## src/rtl/main_ram_arbiter_pkg.sv

```systemverilog
// Shared definitions for the main_ram arbiter: RAM bus geometry, the
// granted-request payload and a small index-width helper.
package main_ram_arbiter_pkg;

  localparam int unsigned RAM_ADDR_W     = 15;
  localparam int unsigned RAM_DATA_W     = 32;
  localparam int unsigned RAM_BE_W       = 4;
  localparam int unsigned RAM_RD_LATENCY = 1;
  localparam int unsigned STARVE_W       = 8;

  // Fields of the request currently driven onto the RAM bus.
  typedef struct packed {
    logic                  write;
    logic [RAM_ADDR_W-1:0] addr;
    logic [RAM_DATA_W-1:0] wrdata;
    logic [RAM_BE_W-1:0]   bytesel;
  } ram_req_t;

  // Index width for an n-entry vector, never less than one bit.
  function automatic int unsigned idx_width(input int unsigned n);
    return (n > 1) ? $clog2(n) : 1;
  endfunction

endpackage

```

## src/rtl/main_ram_arbiter_if.sv

```systemverilog
// Requester-side bus of the main_ram arbiter.
//   master : requesters drive req_*, receive req_ack / rd_valid / rd_data
//   slave  : the arbiter
// Flattened fields: port i occupies [i*W +: W].
interface main_ram_arbiter_if
  import main_ram_arbiter_pkg::*;
#(
  parameter int unsigned NUM_REQ = 4
);

  logic [NUM_REQ-1:0]            req_valid;
  logic [NUM_REQ-1:0]            req_write;
  logic [NUM_REQ*RAM_ADDR_W-1:0] req_addr;
  logic [NUM_REQ*RAM_DATA_W-1:0] req_wrdata;
  logic [NUM_REQ*RAM_BE_W-1:0]   req_wrbytesel;
  logic [NUM_REQ-1:0]            req_ack;
  logic [NUM_REQ-1:0]            rd_valid;
  logic [RAM_DATA_W-1:0]         rd_data;

  modport master (
    output req_valid, req_write, req_addr, req_wrdata, req_wrbytesel,
    input  req_ack, rd_valid, rd_data
  );

  modport slave (
    input  req_valid, req_write, req_addr, req_wrdata, req_wrbytesel,
    output req_ack, rd_valid, rd_data
  );

endinterface

```

## src/rtl/main_ram_arbiter_rr_arbiter.sv

```systemverilog
// Round-robin picker: grants the first set request scanning from ptr_i
// upward with wrap-around.
//   req_i   : request vector
//   ptr_i   : index to start the scan at
//   gnt_o   : one-hot grant
//   idx_o   : encoded grant index
//   valid_o : any grant
module rr_arbiter
  import main_ram_arbiter_pkg::*;
#(
  parameter int unsigned N = 3,
  localparam int unsigned IDX_W = idx_width(N)
) (
  input  logic [N-1:0]     req_i,
  input  logic [IDX_W-1:0] ptr_i,
  output logic [N-1:0]     gnt_o,
  output logic [IDX_W-1:0] idx_o,
  output logic             valid_o
);

  // Scan N candidates starting at ptr_i; the first hit wins.
  always_comb begin
    int unsigned     cand;
    logic [IDX_W-1:0] c;
    gnt_o   = '0;
    idx_o   = '0;
    valid_o = 1'b0;
    cand    = 0;
    c       = '0;
    for (int unsigned off = 0; off < N; off++) begin
      cand = (32'(ptr_i) + off) % N;
      c    = IDX_W'(cand);
      if (!valid_o && req_i[c]) begin
        valid_o  = 1'b1;
        gnt_o[c] = 1'b1;
        idx_o    = c;
      end
    end
  end

endmodule

```

## src/rtl/main_ram_arbiter.sv

```systemverilog
// Arbiter in front of the single-port main_ram. Port 0 (host) has fixed
// priority, capped at STARVE_LIMIT consecutive grants while others wait;
// ports 1..NUM_REQ-1 share the rest round-robin. One access per clock,
// grant and RAM fields combinational, read data returned one cycle later.
//   clk, rst_n     : clock, async active-low reset
//   bus            : requester interface (slave side)
//   ram_addr/ram_wrdata/ram_wrbytesel/ram_write : to main_ram
//   ram_rddata     : from main_ram, passed through to bus.rd_data
module main_ram_arbiter
  import main_ram_arbiter_pkg::*;
#(
  parameter int unsigned NUM_REQ      = 4,
  parameter int unsigned STARVE_LIMIT = 8
) (
  input  logic                  clk,
  input  logic                  rst_n,
  main_ram_arbiter_if.slave     bus,
  output logic [RAM_ADDR_W-1:0] ram_addr,
  output logic [RAM_DATA_W-1:0] ram_wrdata,
  output logic [RAM_BE_W-1:0]   ram_wrbytesel,
  output logic                  ram_write,
  input  logic [RAM_DATA_W-1:0] ram_rddata
);

  localparam int unsigned RR_N     = NUM_REQ - 1;
  localparam int unsigned RR_IDX_W = idx_width(RR_N);
  localparam logic [STARVE_W-1:0]  STARVE_MAX = STARVE_W'(STARVE_LIMIT);
  localparam logic [RR_IDX_W-1:0]  RR_LAST    = RR_IDX_W'(RR_N - 1);

  // rr_ptr_q holds (port - 1), so reset value 0 points at port 1.
  logic [RR_IDX_W-1:0] rr_ptr_q, rr_ptr_d;
  logic [STARVE_W-1:0] starve_cnt_q, starve_cnt_d;
  logic [NUM_REQ-1:0]  rd_valid_q, rd_valid_d;

  logic                other_pending_c;
  logic                grant0_c;
  logic [RR_N-1:0]     rr_req_c;
  logic [RR_N-1:0]     rr_gnt_c;
  logic [RR_IDX_W-1:0] rr_idx_c;
  logic                rr_valid_c;
  logic [NUM_REQ-1:0]  ack_c;
  ram_req_t            sel_c;

  rr_arbiter #(
    .N (RR_N)
  ) u_rr (
    .req_i   (rr_req_c),
    .ptr_i   (rr_ptr_q),
    .gnt_o   (rr_gnt_c),
    .idx_o   (rr_idx_c),
    .valid_o (rr_valid_c)
  );

  // Grant decision; rst_n gates all grants so nothing is acked in reset.
  always_comb begin
    other_pending_c = |bus.req_valid[NUM_REQ-1:1];
    grant0_c = rst_n & bus.req_valid[0] &
               ((starve_cnt_q < STARVE_MAX) | ~other_pending_c);
    rr_req_c = rst_n ? bus.req_valid[NUM_REQ-1:1] : '0;
    ack_c    = '0;
    if (grant0_c) begin
      ack_c[0] = 1'b1;
    end else if (rr_valid_c) begin
      ack_c = {rr_gnt_c, 1'b0};
    end
  end

  // One-hot AND-OR mux of the granted port's fields; zero when idle.
  always_comb begin
    sel_c = '0;
    for (int i = 0; i < NUM_REQ; i++) begin
      if (ack_c[i]) begin
        sel_c.write   = bus.req_write[i];
        sel_c.addr    = bus.req_addr[i*RAM_ADDR_W +: RAM_ADDR_W];
        sel_c.wrdata  = bus.req_wrdata[i*RAM_DATA_W +: RAM_DATA_W];
        sel_c.bytesel = bus.req_wrbytesel[i*RAM_BE_W +: RAM_BE_W];
      end
    end
  end

  // Next state for priority counter, round-robin pointer and read return.
  always_comb begin
    starve_cnt_d = starve_cnt_q;
    rr_ptr_d     = rr_ptr_q;
    rd_valid_d   = ack_c & ~bus.req_write;
    if (grant0_c) begin
      if (!other_pending_c) begin
        starve_cnt_d = '0;
      end else if (starve_cnt_q < STARVE_MAX) begin
        starve_cnt_d = starve_cnt_q + STARVE_W'(1);
      end
    end else if (rr_valid_c) begin
      starve_cnt_d = '0;
      rr_ptr_d     = (rr_idx_c == RR_LAST) ? '0 : rr_idx_c + RR_IDX_W'(1);
    end
  end

  always_ff @(posedge clk or negedge rst_n) begin
    if (!rst_n) begin
      rr_ptr_q     <= '0;
      starve_cnt_q <= '0;
      rd_valid_q   <= '0;
    end else begin
      rr_ptr_q     <= rr_ptr_d;
      starve_cnt_q <= starve_cnt_d;
      rd_valid_q   <= rd_valid_d;
    end
  end

  assign bus.req_ack    = ack_c;
  assign bus.rd_valid   = rd_valid_q;
  assign bus.rd_data    = ram_rddata;
  assign ram_addr       = sel_c.addr;
  assign ram_wrdata     = sel_c.wrdata;
  assign ram_wrbytesel  = sel_c.bytesel;
  assign ram_write      = sel_c.write;

endmodule

```

## src/flat_wrapper.sv

```systemverilog
// flat-port wrapper written by rule: the top's interface ports become plain ports
module main_ram_arbiter_flat import main_ram_arbiter_pkg::*;
#(
  parameter int unsigned NUM_REQ      = 4,
  parameter int unsigned STARVE_LIMIT = 8
)
  (clk, rst_n, ram_addr, ram_wrdata, ram_wrbytesel, ram_write, ram_rddata, bus_req_valid, bus_req_write, bus_req_addr, bus_req_wrdata, bus_req_wrbytesel, bus_req_ack, bus_rd_valid, bus_rd_data);
  main_ram_arbiter_if #(.NUM_REQ(NUM_REQ)) bus_i ();
  input  logic clk;
  input  logic rst_n;
  output logic [RAM_ADDR_W-1:0] ram_addr;
  output logic [RAM_DATA_W-1:0] ram_wrdata;
  output logic [RAM_BE_W-1:0] ram_wrbytesel;
  output logic ram_write;
  input  logic [RAM_DATA_W-1:0] ram_rddata;
  input wire logic [$bits(bus_i.req_valid)-1:0] bus_req_valid;
  input wire logic [$bits(bus_i.req_write)-1:0] bus_req_write;
  input wire logic [$bits(bus_i.req_addr)-1:0] bus_req_addr;
  input wire logic [$bits(bus_i.req_wrdata)-1:0] bus_req_wrdata;
  input wire logic [$bits(bus_i.req_wrbytesel)-1:0] bus_req_wrbytesel;
  output wire logic [$bits(bus_i.req_ack)-1:0] bus_req_ack;
  output wire logic [$bits(bus_i.rd_valid)-1:0] bus_rd_valid;
  output wire logic [$bits(bus_i.rd_data)-1:0] bus_rd_data;
  assign bus_i.req_valid = bus_req_valid;
  assign bus_i.req_write = bus_req_write;
  assign bus_i.req_addr = bus_req_addr;
  assign bus_i.req_wrdata = bus_req_wrdata;
  assign bus_i.req_wrbytesel = bus_req_wrbytesel;
  assign bus_req_ack = bus_i.req_ack;
  assign bus_rd_valid = bus_i.rd_valid;
  assign bus_rd_data = bus_i.rd_data;
  main_ram_arbiter #(.NUM_REQ(NUM_REQ), .STARVE_LIMIT(STARVE_LIMIT)) u_core (.clk(clk), .rst_n(rst_n), .bus(bus_i), .ram_addr(ram_addr), .ram_wrdata(ram_wrdata), .ram_wrbytesel(ram_wrbytesel), .ram_write(ram_write), .ram_rddata(ram_rddata));
endmodule
```

## config.mk

```make
export PLATFORM = ihp-sg13g2
export DESIGN_NAME = main_ram_arbiter_flat
export DESIGN_NICKNAME = d
export VERILOG_FILES = /design/src/rtl/main_ram_arbiter_pkg.sv /design/src/rtl/main_ram_arbiter_if.sv /design/src/rtl/main_ram_arbiter_rr_arbiter.sv /design/src/rtl/main_ram_arbiter.sv /design/src/flat_wrapper.sv
export SDC_FILE = /design/constraint.sdc
export NUM_CORES = 1
export LEC_CHECK = 0
export BUFFER_PORTS_ARGS = -buffer_cell sg13g2_buf_4
export CORE_AREA = 25 25 137 140
export CTS_BUF_LIST = sg13g2_buf_16
export DETAILED_ROUTE_END_ITERATION = 8
export DIE_AREA = 0 0 162 165
export PLACE_DENSITY_LB_ADDON = 0.25
export REMOVE_ABC_BUFFERS = 1
export SKIP_LAST_GASP = 1
export SYNTH_ARGS = -nofsm -noshare
export SYNTH_HDL_FRONTEND = slang
export SYNTH_SLANG_ARGS = --single-unit
export TNS_END_PERCENT = 50
```

## constraint.sdc

```tcl
create_clock -name clk -period 1.1 [get_ports clk]
set_clock_uncertainty 0.1 [all_clocks]
set_input_delay 0 -clock clk [delete_from_list [all_inputs] [get_ports clk]]
set_output_delay 0 -clock clk [all_outputs]
set_load 0.005 [all_outputs]
```

======== Yosys cells after proc, flatten, opt, wreduce, memory -nomap -nowiden ========
Cells that the tools add are included.
W data, S select, Z words.
word-level totals
  flip-flop bits (word level) ............. 14
  input port bits ......................... 246
  output and inout bits ................... 92
  logic and storage cells ................. 73
operators by class
  reductions and logical operators ........ 11
  divide/modulo/power cells ............... 3
  multiplexer cells ....................... 34
  add/subtract/negate cells ............... 4
  $lt $le $gt $ge ......................... 7
  bitwise gates (word level) .............. 9
  equality and inequality tests ........... 2
operator list
  cell                     count
  $mux W52                 4
  $mod A32 B2 Y32 const B  2
  $mod A2 B2 Y32 const B   1
  $mux W8                  4
  $mux W3                  5
  $mux W1                  10
  $lt A2 B3 Y1 const B     3
  $add A8 B1 Y8 const B    1
  $lt A8 B4 Y1 const B     1
  $mux W2                  4
  $bmux W1 S2              3
  $demux W1 S2             3
  $ge A2 B1 Y1 const B     3
  $or A3 B3 Y3             2
  $logic_and A1 B1 Y1      5
  $and A4 B4 Y4            1
  $mux W4                  1
  $not A4 Y4               1
  $reduce_and A2 Y1        2
  $add A2 B1 Y3 const B    1
  $add A2 B2 Y3 const B    1
  $ne A3 B3 Y1 const B     1
  $reduce_or A3 Y1         1
  $add A2 B1 Y2 const B    1
  6 further kinds          9

======== Logic depth before layout (Yosys ltp) ========
Gate-level depths: netlist (run 1).
  depth after elaboration ................. 16
  gate-level depth with buffers ........... 8
  gate-level depth less buffers ........... 5

======== Cells and area by module ========
Synthesis (run 1) repeated with hierarchy kept, for this count alone.
unflattened totals
  cell total of the unflattened synthesis .. 505
  area, all modules ....................... 5397.8 µm²
modules (own cells, without submodules)
  module            cells an instance  times used  area each (µm²)  seq. area each (µm²)
  main_ram_arbiter  490                1           5267.2           489.9
  rr_arbiter        15                 1           130.6            0.0

======== Worst setup path before layout (run 1) ========
No wires, ideal clock.
  path kind ............................... reg-to-reg
  start ................................... register u_core.rr_ptr_q[1]
  end ..................................... register u_core.rd_valid_q[3] (netlist: u_core.bus.rd_valid[3])
  arrival time ............................ 0.936 ns
  clock period less this slack ............ 1.154 ns
  cell stages (with the launch flop) ...... 7
  data required time ...................... 0.882 ns
  buffers on the path ..................... 1
  setup slack ............................. -0.054 ns
  setup time .............................. 0.118 ns
  path through ............................ dfrbpq_1 nand2b_1 a21o_1 a221oi_1 buf_8 and2_2 nor2b_2
on the way
  longest elaborated chain between the ends .. 13
  elaborated cells on any way between the ends .. 41
RTL lines
  what                                                                     line                               text
  from (decl)                                                              main_ram_arbiter.sv:31             logic [RR_IDX_W-1:0] rr_ptr_q, rr_ptr_d;
  from (signal assigned)                                                   main_ram_arbiter.sv:104            rr_ptr_q <= rr_ptr_d;
  $add A2 B1 Y3 / $mod A2 B2 Y32 (equally long branches)                   main_ram_arbiter_rr_arbiter.sv:31  cand = (32'(ptr_i) + off) % N;
  $mod A32 B2 Y32, or another cell as far along                            main_ram_arbiter_rr_arbiter.sv:31
  $lt A2 B3 Y1 (not written as such), or another cell as far along         main_ram_arbiter_rr_arbiter.sv:35  gnt_o[c] = 1'b1;
  $logic_and A1 B1 Y1 (not written as such), or another cell as far along  main_ram_arbiter_rr_arbiter.sv:35
  $mux W1 (not written as such), or another cell as far along              main_ram_arbiter_rr_arbiter.sv:35
  $demux W1 S2, or another cell as far along                               main_ram_arbiter_rr_arbiter.sv:35
  $or A3 B3 Y3 (no line) / $mux W1 (equally long branches)                 --
  $mux W3 / $logic_not A1 Y1 (equally long branches)                       main_ram_arbiter_rr_arbiter.sv:33  if (!valid_o && req_i[c]) begin
  $or A3 B3 Y3 (no line) / $logic_and A1 B1 Y1 (equally long branches)     --
  $mux W3 / $mux W1 (equally long branches)                                main_ram_arbiter_rr_arbiter.sv:33
  $mux W4 *                                                                main_ram_arbiter.sv:63             end else if (rr_valid_c) begin
  $mux W3 *                                                                main_ram_arbiter.sv:61             if (grant0_c) begin
  named net bus_req_ack[3]                                                 flat_wrapper.sv:21                 output wire logic [$bits(bus_i.req_ack)-1:0] bus_req_ack;
  $and A4 B4 Y4 *                                                          main_ram_arbiter.sv:85             rd_valid_d = ack_c & ~bus.req_write;
  named net u_core.rd_valid_d[3]                                           main_ram_arbiter.sv:33             logic [NUM_REQ-1:0] rd_valid_q, rd_valid_d;
  to (signal assigned)                                                     main_ram_arbiter.sv:106            rd_valid_q <= rd_valid_d;
  to (decl)                                                                main_ram_arbiter.sv:33
Mark *: on every way through the listed nets, which the timed path passes. The rest lies on a longest branch. The select of a mux whose other input is x is not followed.
A chain may end at the register's enable or synchronous reset.

======== Final worst setup path (run 1) ========
  start ................................... register u_core.rr_ptr_q[1]
  end ..................................... output ram_wrdata[11]
on the way
  longest elaborated chain between the ends .. 15
  elaborated cells on any way between the ends .. 43
RTL lines
  what                                                                     line                               text
  $add A2 B1 Y3 / $mod A2 B2 Y32 (equally long branches)                   main_ram_arbiter_rr_arbiter.sv:31
  $mod A32 B2 Y32, or another cell as far along                            main_ram_arbiter_rr_arbiter.sv:31
  $lt A2 B3 Y1 (not written as such), or another cell as far along         main_ram_arbiter_rr_arbiter.sv:35
  $logic_and A1 B1 Y1 (not written as such), or another cell as far along  main_ram_arbiter_rr_arbiter.sv:35
  $mux W1 (not written as such), or another cell as far along              main_ram_arbiter_rr_arbiter.sv:35
  $demux W1 S2, or another cell as far along                               main_ram_arbiter_rr_arbiter.sv:35
  $or A3 B3 Y3 (no line) / $mux W1 (equally long branches)                 --
  $mux W3 / $logic_not A1 Y1 (equally long branches)                       main_ram_arbiter_rr_arbiter.sv:33
  $or A3 B3 Y3 (no line) / $logic_and A1 B1 Y1 (equally long branches)     --
  $mux W3 / $mux W1 (equally long branches)                                main_ram_arbiter_rr_arbiter.sv:33
  $mux W4 *                                                                main_ram_arbiter.sv:63
  $mux W3 *                                                                main_ram_arbiter.sv:61
  $mux W52 (2 in a row)                                                    main_ram_arbiter.sv:72             if (ack_c[i]) begin
  $mux W52 *                                                               main_ram_arbiter.sv:72
  to (decl)                                                                flat_wrapper.sv:12                 output logic [RAM_DATA_W-1:0] ram_wrdata;
Mark *: on every way between the ends. The rest lies on a longest branch, timed or not. The select of a mux whose other input is x is not followed.

==> results.ini, run 1 <==
[timing]
period_share=1.238
postLayoutSetupSlackWorst_ns=-0.2614
tightest_slew_ns=0.2280
fin_crit_ns=1.361
fmax_ghz=0.7346
relSlewSlack=0.9091
finalHoldViolCount=0
drv_slew=0
setup_viol=58
rsz0062_at_grt=yes
final.setup.tns_ns=-12.67
drv_fanout=0

[flow_run]
cap_violations=0

[drt]
drt-pass1-iter-count=5
drt-total-wl_mm=26.65
via_per_inst=5.800
wire_per_inst_um=40.74
ant_nets=0
dr_total_vias=3793
drtIter0Drc=350
drc=0

[clocking]
clkSlewWorstSetupHoldPaths_ns=0.02
clkSinkCount=10
cts-root-buf=buf_16
h-tree-depth=1
cts_tree=done
cts_buffer_depth=2
cts_buffers=3
clk_latency_ns=0.12

[synthesis]
synth-compound-area-share=0.2011
synthMuxAreaShare=0
ys_ff_latch=10
synth_common_cells=104 x nand3_1, 58 x nand2_1, 52 x a22oi_1, 33 x buf_1
ys_seq_area_frac=0.1331
netlist_area_mm2=0.003683
synth_area_leader_cell=nand3_1
synthSimpleGateAreaFrac=0.4293
synthFlopType=dfrbpq_1
ys_warn_count=1
synth_cells=331
synth_comb_area_leader=simple AND/OR/NAND/NOR gates
synthDistinctLibCells=26
synth.most_common_cell=nand3_1
synth_xor_area_frac=0
syn_avg_cell_area_um2=11.13
ys_top_cells_by_area=nand3_1 26%, a22oi_1 15%, dfrbpq_1 13%
synth_top_area_frac=0.2563

[global_route]
grt_max_degree=9
antenna_found_initial=1
track_usage=0.1273
grt-ovfl-total=0
grt_pass1_wl_mm=35.14
grt_pass1_vias=3848

[layout]
antennaDiodeCount=0
fin_nets=902
nFillCells=631
syn_to_final_growth_pct=137.3
final_cells=654
finish.instance_area_mm2=0.008742
layout-drive-gt1-share=0.5076

[floorplan]
core_area_mm2=0.01263
rows=30
start_util=0.2917
fp.dieH_um=165
die_w_um=162
tap-cell-count=0
die-area_mm2=0.02673
io_pins=338

[placement]
place_congestion=0.6517
dp_cells=606
dpl.hpwl_mm=20.57
port_buffers=273
postPlaceCellArea_mm2=0.007640

[power]
vdd_drop_max_uv=11220
leakagePower_nw=354.2
power_density_mw_per_mm2=278.5

[status]
violations=negative setup slack
status=finished with violations

[min_path]
min_path_type=input pin to flip-flop

[worst_setup_path]
crit_fanout=8
critical_path_class=flip-flop to output pin
critPathArrivalTime_ns=1.26
worstSetupStartpointType=flip-flop
required_ns=1.00
reg2reg_setup_slack_ns=-0.18
endpoint_kind=output pin

[worst max-delay path, cell delays in order (launching register included)]
cell and delay (ns):
dfrbpq_1 0.17, nand2b_1 0.09, a21o_1 0.11, a221oi_1 0.19
buf_4 0.21, buf_8 0.10, nand3_1 0.09, nand3_1 0.08
buf_4 0.10
[cell families (layout without fill, tap and decap cells)]
family,count (synthesis),count (layout)
AO/OA/AOI/OAI,69,69
buffers and inverters,69,392
AND/OR/NAND/NOR,183,183
flip-flops,10,10
[path summary, 6_finish.rpt]
| kind | from | end | cells past startpoint |
|---|---|---|---|
| max | u_core.rr_ptr_q[1] | ram_wrdata[11] | 8 |
| min | rst_n | u_core.starve_cnt_q[0] | 3 |
| max reg2reg | u_core.rr_ptr_q[1] | u_core.bus.rd_valid[3] | 7 |
| min reg2reg | u_core.starve_cnt_q[2] | u_core.starve_cnt_q[2] | 2 |
| max in group asynchronous | rst_n | u_core.bus.rd_valid[1] | 2 |
| min in group asynchronous | rst_n | u_core.starve_cnt_q[2] | 2 |
[per-stage QoR]
| step | total power, mW | utilization | hold slack, ns | setup slack, ns |
|---|---|---|---|---|
| final | 2.435 | 0.6922 | 0.01261 | -0.2614 |
| after global routing | 2.543 | 0.6922 | 0.02472 | -0.3634 |
| after CTS | 2.405 | 0.6876 | 0.009256 | -0.2371 |
| after detailed placement | 1.728 | 0.6050 | -0.09995 | -0.1826 |
| after global placement | 1.707 | 0.6050 | -0.09995 | -0.1235 |
| after floorplan | 0.8438 | - | -0.1000 | -1.554 |
[metal layers]
metal,wire length (um),global-route usage,part of all wire,vias up
Metal1,-,-,-,1824
Metal2,14110,0.3372,0.53,1787
Metal3,10680,0.1857,0.40,178
Metal4,1828,0.006604,0.069,4
Metal5,27,0,0.0010,-
[cell usage in the layout (no fill, tap or decap), drive strengths merged, types with 4 or more instances in the layout]
| master | count |
|---|---|
| a21oi | 5 |
| a22oi | 52 |
| buf | 351 |
| dfrbpq | 10 |
| dlygate4sd3 | 36 |
| inv | 5 |
| nand2 | 59 |
| nand3 | 104 |
| nor2b | 4 |
| o21ai | 8 |
[registers in the layout, indices dropped and copies added (netlist names)]
| register | cells |
|---|---|
| u_core.bus.rd_valid | 4 |
| u_core.rr_ptr_q | 2 |
| u_core.starve_cnt_q | 4 |
[layout make-up]
class / count / area [um^2] / share of cell area
repair buffers: 384 / 5728 / 0.6553
multi-input cells: 252 / 2361 / 0.2700
flip-flops and latches: 10 / 489.9 / 0.05604
clock buffers: 3 / 136.1 / 0.01557
inverters: 5 / 27.22 / 0.003113
[repair_timing]
item                       in CTS  in global routing
gates cloned                    0                  0
setup endpoints to repair      57                 60
resized for setup              33                  3
pin swaps                      42                 35
hold endpoints to repair       36                  0
setup buffers                   8                  1
hold buffers                   36                  0
[power breakdown]
part	total [mW]	internal [mW]	switching, mW
Clock	0.508	0.396	0.112
Combinational	1.36	0.889	0.468
Sequential	0.569	0.548	0.0210
Total	2.43	1.83	0.601
No activity file was read; power rests on OpenSTA's default activity.
==> inputs of run 2 (changes only) <==
--- a/config.mk
+++ b/config.mk
@@ -5,13 +5,13 @@
 export SDC_FILE = /design/constraint.sdc
 export NUM_CORES = 1
 export LEC_CHECK = 0
+export ABC_CLOCK_PERIOD_IN_PS = 1800
 export BUFFER_PORTS_ARGS = -buffer_cell sg13g2_buf_4
-export CORE_AREA = 25 25 137 140
+export CORE_AREA = 25 25 128 131
 export CTS_BUF_LIST = sg13g2_buf_16
 export DETAILED_ROUTE_END_ITERATION = 8
-export DIE_AREA = 0 0 162 165
+export DIE_AREA = 0 0 153 156
 export PLACE_DENSITY_LB_ADDON = 0.25
-export REMOVE_ABC_BUFFERS = 1
 export SKIP_LAST_GASP = 1
 export SYNTH_ARGS = -nofsm -noshare
 export SYNTH_HDL_FRONTEND = slang
==> constraint.sdc (replaced) <==
create_clock -name clk -period 1.8 [get_ports clk]
set_clock_uncertainty 0.1 [all_clocks]
set_input_delay 0 -clock clk [delete_from_list [all_inputs] [get_ports clk]]
set_output_delay 0 -clock clk [all_outputs]
set_load 0.005 [all_outputs]
==> run 2 against run 1 <==
Compared with the run above:
- the flow now finishes without violations
- global-route usage grew 0.67 points
- combinational power is 47% lower
- critical path depth grew 2
- count of clock-buffer cells in the layout did not move
- largest cell class unchanged
- largest power group unchanged
==> results.ini, run 2 (same netlist as run 1, synthesis figures left out) <==
[clocking]
cts-root-buf=buf_16
cts_buffer_depth=2  ; unchanged
h-tree-depth=1  ; unchanged
clkSlewWorstSetupHoldPaths_ns=0.02  ; about the same
cts_tree=done
clkSinkCount=10  ; unchanged
clk_latency_ns=0.12  ; about the same
cts_buffers=3  ; unchanged

[timing]
setup_viol=0  ; -100%
fmax_ghz=0.5683
period_share=0.9776
drv_slew=0  ; unchanged
rsz0062_at_grt=yes
finalHoldViolCount=0  ; unchanged
drv_fanout=0  ; unchanged
fin_crit_ns=1.760
relSlewSlack=0.9078  ; -0.001283
tightest_slew_ns=0.2313  ; +0.003218 ns

[worst_setup_path]
critical_path_class=input pin to output pin
required_ns=1.70  ; +0.70 ns
crit_fanout=8  ; unchanged
worstSetupStartpointType=input pin
rr_startpoint=u_core.rr_ptr_q[1]
ff2ff_path_depth=7  ; unchanged
critPathArrivalTime_ns=1.66  ; +0.40 ns
reg2reg_setup_slack_ns=0.52  ; +0.70 ns
endpoint_kind=output pin
worst_r2r_endpoint=u_core.bus.rd_valid[3]

[min_path]
whs_path_depth=3  ; unchanged
hp-start=bus_req_valid[3]
min_path_type=input pin to flip-flop
min_to=u_core.bus.rd_valid[3]

[layout]
layout_commonest_cell=buf_4
syn_to_final_growth_pct=115.7
fin_nets=881  ; -2.3%
final_cell_mix=273 x buf_4, 104 x nand3_1, 58 x nand2_1
layout-drive-gt1-share=0.4597  ; -0.04793
antennaDiodeCount=0  ; unchanged
finish.instance_area_mm2=0.007945  ; -9.1%
final_cells=633  ; -3.2%

[power]
power_density_mw_per_mm2=174.0  ; -38%
vdd_drop_max_uv=6458  ; -42%
finalPower_mw=1.383  ; -43%
leakagePower_nw=258.2  ; -27%

[placement]
dpl.hpwl_mm=18.74  ; -8.9%
dp_cells=589  ; -2.8%
place_congestion=0.6489  ; -0.43%
port_buffers=273  ; unchanged
postPlaceCellArea_mm2=0.007165  ; -6.2%

[synthesis]
synth_nets=577

[floorplan]
core_area_mm2=0.01043  ; -17%
rows=27  ; -10%
start_util=0.3530  ; +0.06132
die_w_um=153  ; -5.6%
fp.dieH_um=156  ; -5.5%
io_pins=338  ; unchanged
tap-cell-count=0  ; unchanged
die-area_mm2=0.02387  ; -11%

[drt]
dr_total_vias=3789  ; -0.11%
route.metal4.wl_mm=1.306  ; -29%
drt-metal2-wl_mm=12.80  ; -9.3%
via_per_inst=5.986  ; +3.2%
ant_nets=0  ; unchanged
highest-signal-layer=Metal5
wire_per_inst_um=39.35  ; -3.4%
drt-pass1-iter-count=4  ; -1
drt-total-wl_mm=24.91  ; -6.5%
dr_wl_metal3_mm=10.75  ; +0.68%
drc=0  ; unchanged
drtIter0Drc=352  ; +0.57%

[flow_run]
cap_violations=0  ; unchanged

[global_route]
grt_max_degree=9  ; unchanged
antenna_found_initial=0  ; -1
grt_pass1_wl_mm=33.60  ; -4.4%
grt_pass1_vias=3788  ; -1.6%
grt-ovfl-total=0  ; unchanged
track_usage=0.1341  ; +0.006724

[status]
status=complete, no violations

[run 2: worst max-delay path: stages]
cell and delay, ns:
dlygate4sd3_1 0.35, buf_4 0.11, buf_1 0.15, inv_1 0.13, nor4_2 0.22, buf_2 0.18
buf_1 0.21, nand2_1 0.13, nand3_1 0.07, buf_4 0.11
[run 2: area by class of cell]
class                           count  area [um^2]
Clock buffer                        3        136.1
Fill cell                         440         2489
Inverter                            5        27.22
Multi-Input combinational cell    252         2322
Sequential cell                    10        489.9
Timing Repair Buffer              363         4970
[run 2: worst max-delay path by stage]
stage / from / to / slack, ns / cells after the start
5_1_grt: rst_n / ram_wrdata[19] / -0.01 / 10
4_1_cts: rst_n / ram_wrdata[14] / 0.03 / 10
3_3_place_gp: u_core.rr_ptr_q[1] / ram_wrdata[6] / 0.39 / 8
2_1_floorplan: u_core.rr_ptr_q[1] / u_core.bus.rd_valid[3] / 0.65 / 6
3_5_place_dp: u_core.rr_ptr_q[1] / ram_wrdata[20] / 0.30 / 8
6_report: rst_n / ram_wrdata[19] / 0.04 / 10
[run 2: layer usage]
metal   track usage  vias to the layer above
Metal1            -                     1783
Metal3       0.2069                      207
Metal5            0                        -
Metal2       0.3379                     1795
Metal4     0.009091                        4
[run 2: through the flow]
stage	hold WS [ns]	util	TNS [ns]	setup slack (ns)
after global placement	-0.09998	0.6867	0	0.3861
final	0.05726	0.7614	0	0.04023
after detailed placement	-0.09998	0.6867	0	0.3015
after CTS	0.05528	0.7576	0	0.03234
after floorplan	-0.04960	-	0	0.6464
after global routing	0.06784	0.7614	-0.01428	-0.01403
[run 2: what timing repair did]
item	CTS	global route
setup buffers	0	4
setup endpoints to repair	0	38
endpoints found under the hold margin	40	0
resized for setup	0	5
hold buffers	37	0
[run 2: power by group]
group	internal [mW]	switching (mW)	total, mW
combinational	0.459	0.258	0.717
clock	0.242	0.0719	0.314
sequential	0.335	0.0161	0.351
==> inputs of run 3 (changes only) <==
--- a/config.mk
+++ b/config.mk
@@ -11,6 +11,7 @@
 export CTS_BUF_LIST = sg13g2_buf_16
 export DETAILED_ROUTE_END_ITERATION = 8
 export DIE_AREA = 0 0 153 156
+export HOLD_SLACK_MARGIN = 0.06
 export PLACE_DENSITY_LB_ADDON = 0.25
 export SKIP_LAST_GASP = 1
 export SYNTH_ARGS = -nofsm -noshare
==> run 3 against run 2 <==
Compared with the run above:
- utilization increased by 0.14 points
- setup slack improved by 0.024 ns
- critical endpoint unchanged
- largest cell class unchanged
- global-route usage unchanged
- clock power about the same
- via count increased by 0.32%
- critical path depth unchanged
- first-iteration DRC count increased by 8.2%
==> results.ini, run 3 (same netlist as run 1, synthesis figures left out) <==
[status]
status=complete, no violations

[clocking]
cts-root-buf=buf_16
h-tree-depth=1  ; unchanged
cts_buffers=3  ; unchanged
cts_tree=done
cts_buffer_depth=2  ; unchanged
clk_latency_ns=0.12  ; about the same
clkSinkCount=10  ; unchanged

[layout]
multi_input_area_mm2=0.002322  ; unchanged
layout_commonest_cell=buf_4
final_cell_mix=273 x buf_4, 104 x nand3_1, 58 x nand2_1
antennaDiodeCount=0  ; unchanged
fin_nets=882  ; +0.11%
ff_latch_area_um2=489.9  ; unchanged
syn_to_final_growth_pct=116.1
nFillCells=437  ; -0.68%
layout-drive-gt1-share=0.4574  ; -0.002302

[timing]
fin_crit_ns=1.736  ; -0.02384 ns
postLayoutSetupSlackWorst_ns=0.06408  ; +0.02384 ns
drv_fanout=0  ; unchanged
setup_viol=0  ; unchanged
period_share=0.9644  ; -0.01325
relSlewSlack=0.9080  ; about the same
finalHoldViolCount=0  ; unchanged
fmax_ghz=0.5761  ; +1.4%
drv_slew=0  ; unchanged
rsz0062_at_grt=yes
tightest_slew_ns=0.2307  ; -0.0005059 ns
whs_ns=0.1314  ; +0.07415 ns

[worst_setup_path]
crit_fanout=8  ; unchanged
critical_path_class=input pin to output pin
worstSetupStartpointType=input pin
required_ns=1.70  ; about the same
endpoint_kind=output pin
critPathArrivalTime_ns=1.64  ; -0.02 ns

[global_route]
grt_pass1_wl_mm=33.60  ; unchanged
track_usage=0.1341  ; unchanged
antenna_found_initial=0  ; unchanged
grt_max_degree=9  ; unchanged
grt_pass1_vias=3788  ; unchanged
grt-ovfl-total=0  ; unchanged

[drt]
ant_nets=0  ; unchanged
dr_wl_metal3_mm=10.81  ; +0.54%
drtIter0Drc=381  ; +8.2%
drt-total-wl_mm=24.80  ; -0.43%
drt-metal2-wl_mm=12.65  ; -1.2%
drt-pass1-iter-count=5  ; +1
wire_per_inst_um=39.12  ; -0.58%
drc=0  ; unchanged
route.metal4.wl_mm=1.340  ; +2.6%
via_per_inst=5.995  ; +0.16%
dr_total_vias=3801  ; +0.32%

[floorplan]
start_util=0.3530  ; unchanged
fp.dieH_um=156  ; unchanged
tap-cell-count=0  ; unchanged
rows=27  ; unchanged
die_w_um=153  ; unchanged
core_area_mm2=0.01043  ; unchanged
die-area_mm2=0.02387  ; unchanged
io_pins=338  ; unchanged

[min_path]
min_path_type=input pin to output pin

[power]
finalPower_mw=1.383  ; about the same
power_density_mw_per_mm2=173.7  ; -0.17%
leakagePower_nw=258.2  ; about the same
vdd_drop_max_uv=6626  ; +2.6%

[flow_run]
cap_violations=0  ; unchanged

[placement]
port_buffers=273  ; unchanged
dpl.hpwl_mm=18.74  ; unchanged
place_congestion=0.6489  ; unchanged
place_ws_ns=0.3015  ; unchanged

[synthesis]
synth_nets=577  ; unchanged

-- run 3: changes by cell type in the layout (fill, tap and decap cells not counted) --
| cell | previous run | this run |
|---|---|---|
| dlygate4sd3_1 | 37 | 38 |
| buf_1 | 43 | 44 |
| buf_2 | 10 | 9 |
-- run 3: layout make-up --
| type | instances | share of cell area |
|---|---|---|
| flip-flops and latches | 10 | 0.06155 |
| multi-input cells | 252 | 0.2918 |
| clock buffers | 3 | 0.01710 |
| inverters | 5 | 0.003419 |
| repair buffers | 364 | 0.6262 |
-- run 3: through the flow --
step	cells	utilization	instance area, um^2	TNS [ns]
floorplan	331	-	3683	0
CTS	630	0.7592	7922	0
detailed placement	589	0.6867	7165	0
global placement	589	0.6867	7165	0
finish	634	0.7628	7960	0
global route	634	0.7628	7960	-0.005300
-- run 3: where the power goes --
group          internal (mW)  switching [mW]
registers              0.335          0.0161
logic                  0.459           0.259
clock network          0.242          0.0715
-- run 3: worst paths after layout --
path | startpoint | cells past startpoint | slack, ns | end
max | rst_n | 10 | 0.06 | ram_wrdata[19]
min | bus_req_wrbytesel[10] | 4 | 0.13 | ram_wrbytesel[2]
max reg2reg | u_core.rr_ptr_q[1] | 7 | 0.21 | u_core.bus.rd_valid[3]
min reg2reg | u_core.starve_cnt_q[0] | 2 | 0.22 | u_core.starve_cnt_q[0]
max in group asynchronous | rst_n | 4 | 0.84 | u_core.starve_cnt_q[0]
min in group asynchronous | rst_n | 2 | 0.35 | u_core.bus.rd_valid[0]
-- run 3: layer usage --
layer,share of wire,vias up,GRT usage
Metal5,0.00020,-,0
Metal4,0.054,2,0.009091
Metal3,0.44,209,0.2069
Metal2,0.51,1806,0.3379
Metal1,-,1784,-
-- run 3: repair_timing --
| action | 4_1_cts | 5_1_grt |
|---|---|---|
| setup buffers | 0 | 4 |
| resized for setup | 0 | 5 |
| endpoints found under the hold margin | 40 | 0 |
| hold buffers | 38 | 0 |
| setup endpoints to repair | 0 | 39 |
-- run 3: critical path, cell delays in order --
cell	delay, ns
dlygate4sd3_1	0.35
buf_4	0.11
buf_1	0.15
inv_1	0.12
nor4_2	0.22
buf_2	0.18
buf_1	0.20
nand2_1	0.13
nand3_1	0.07
buf_4	0.11
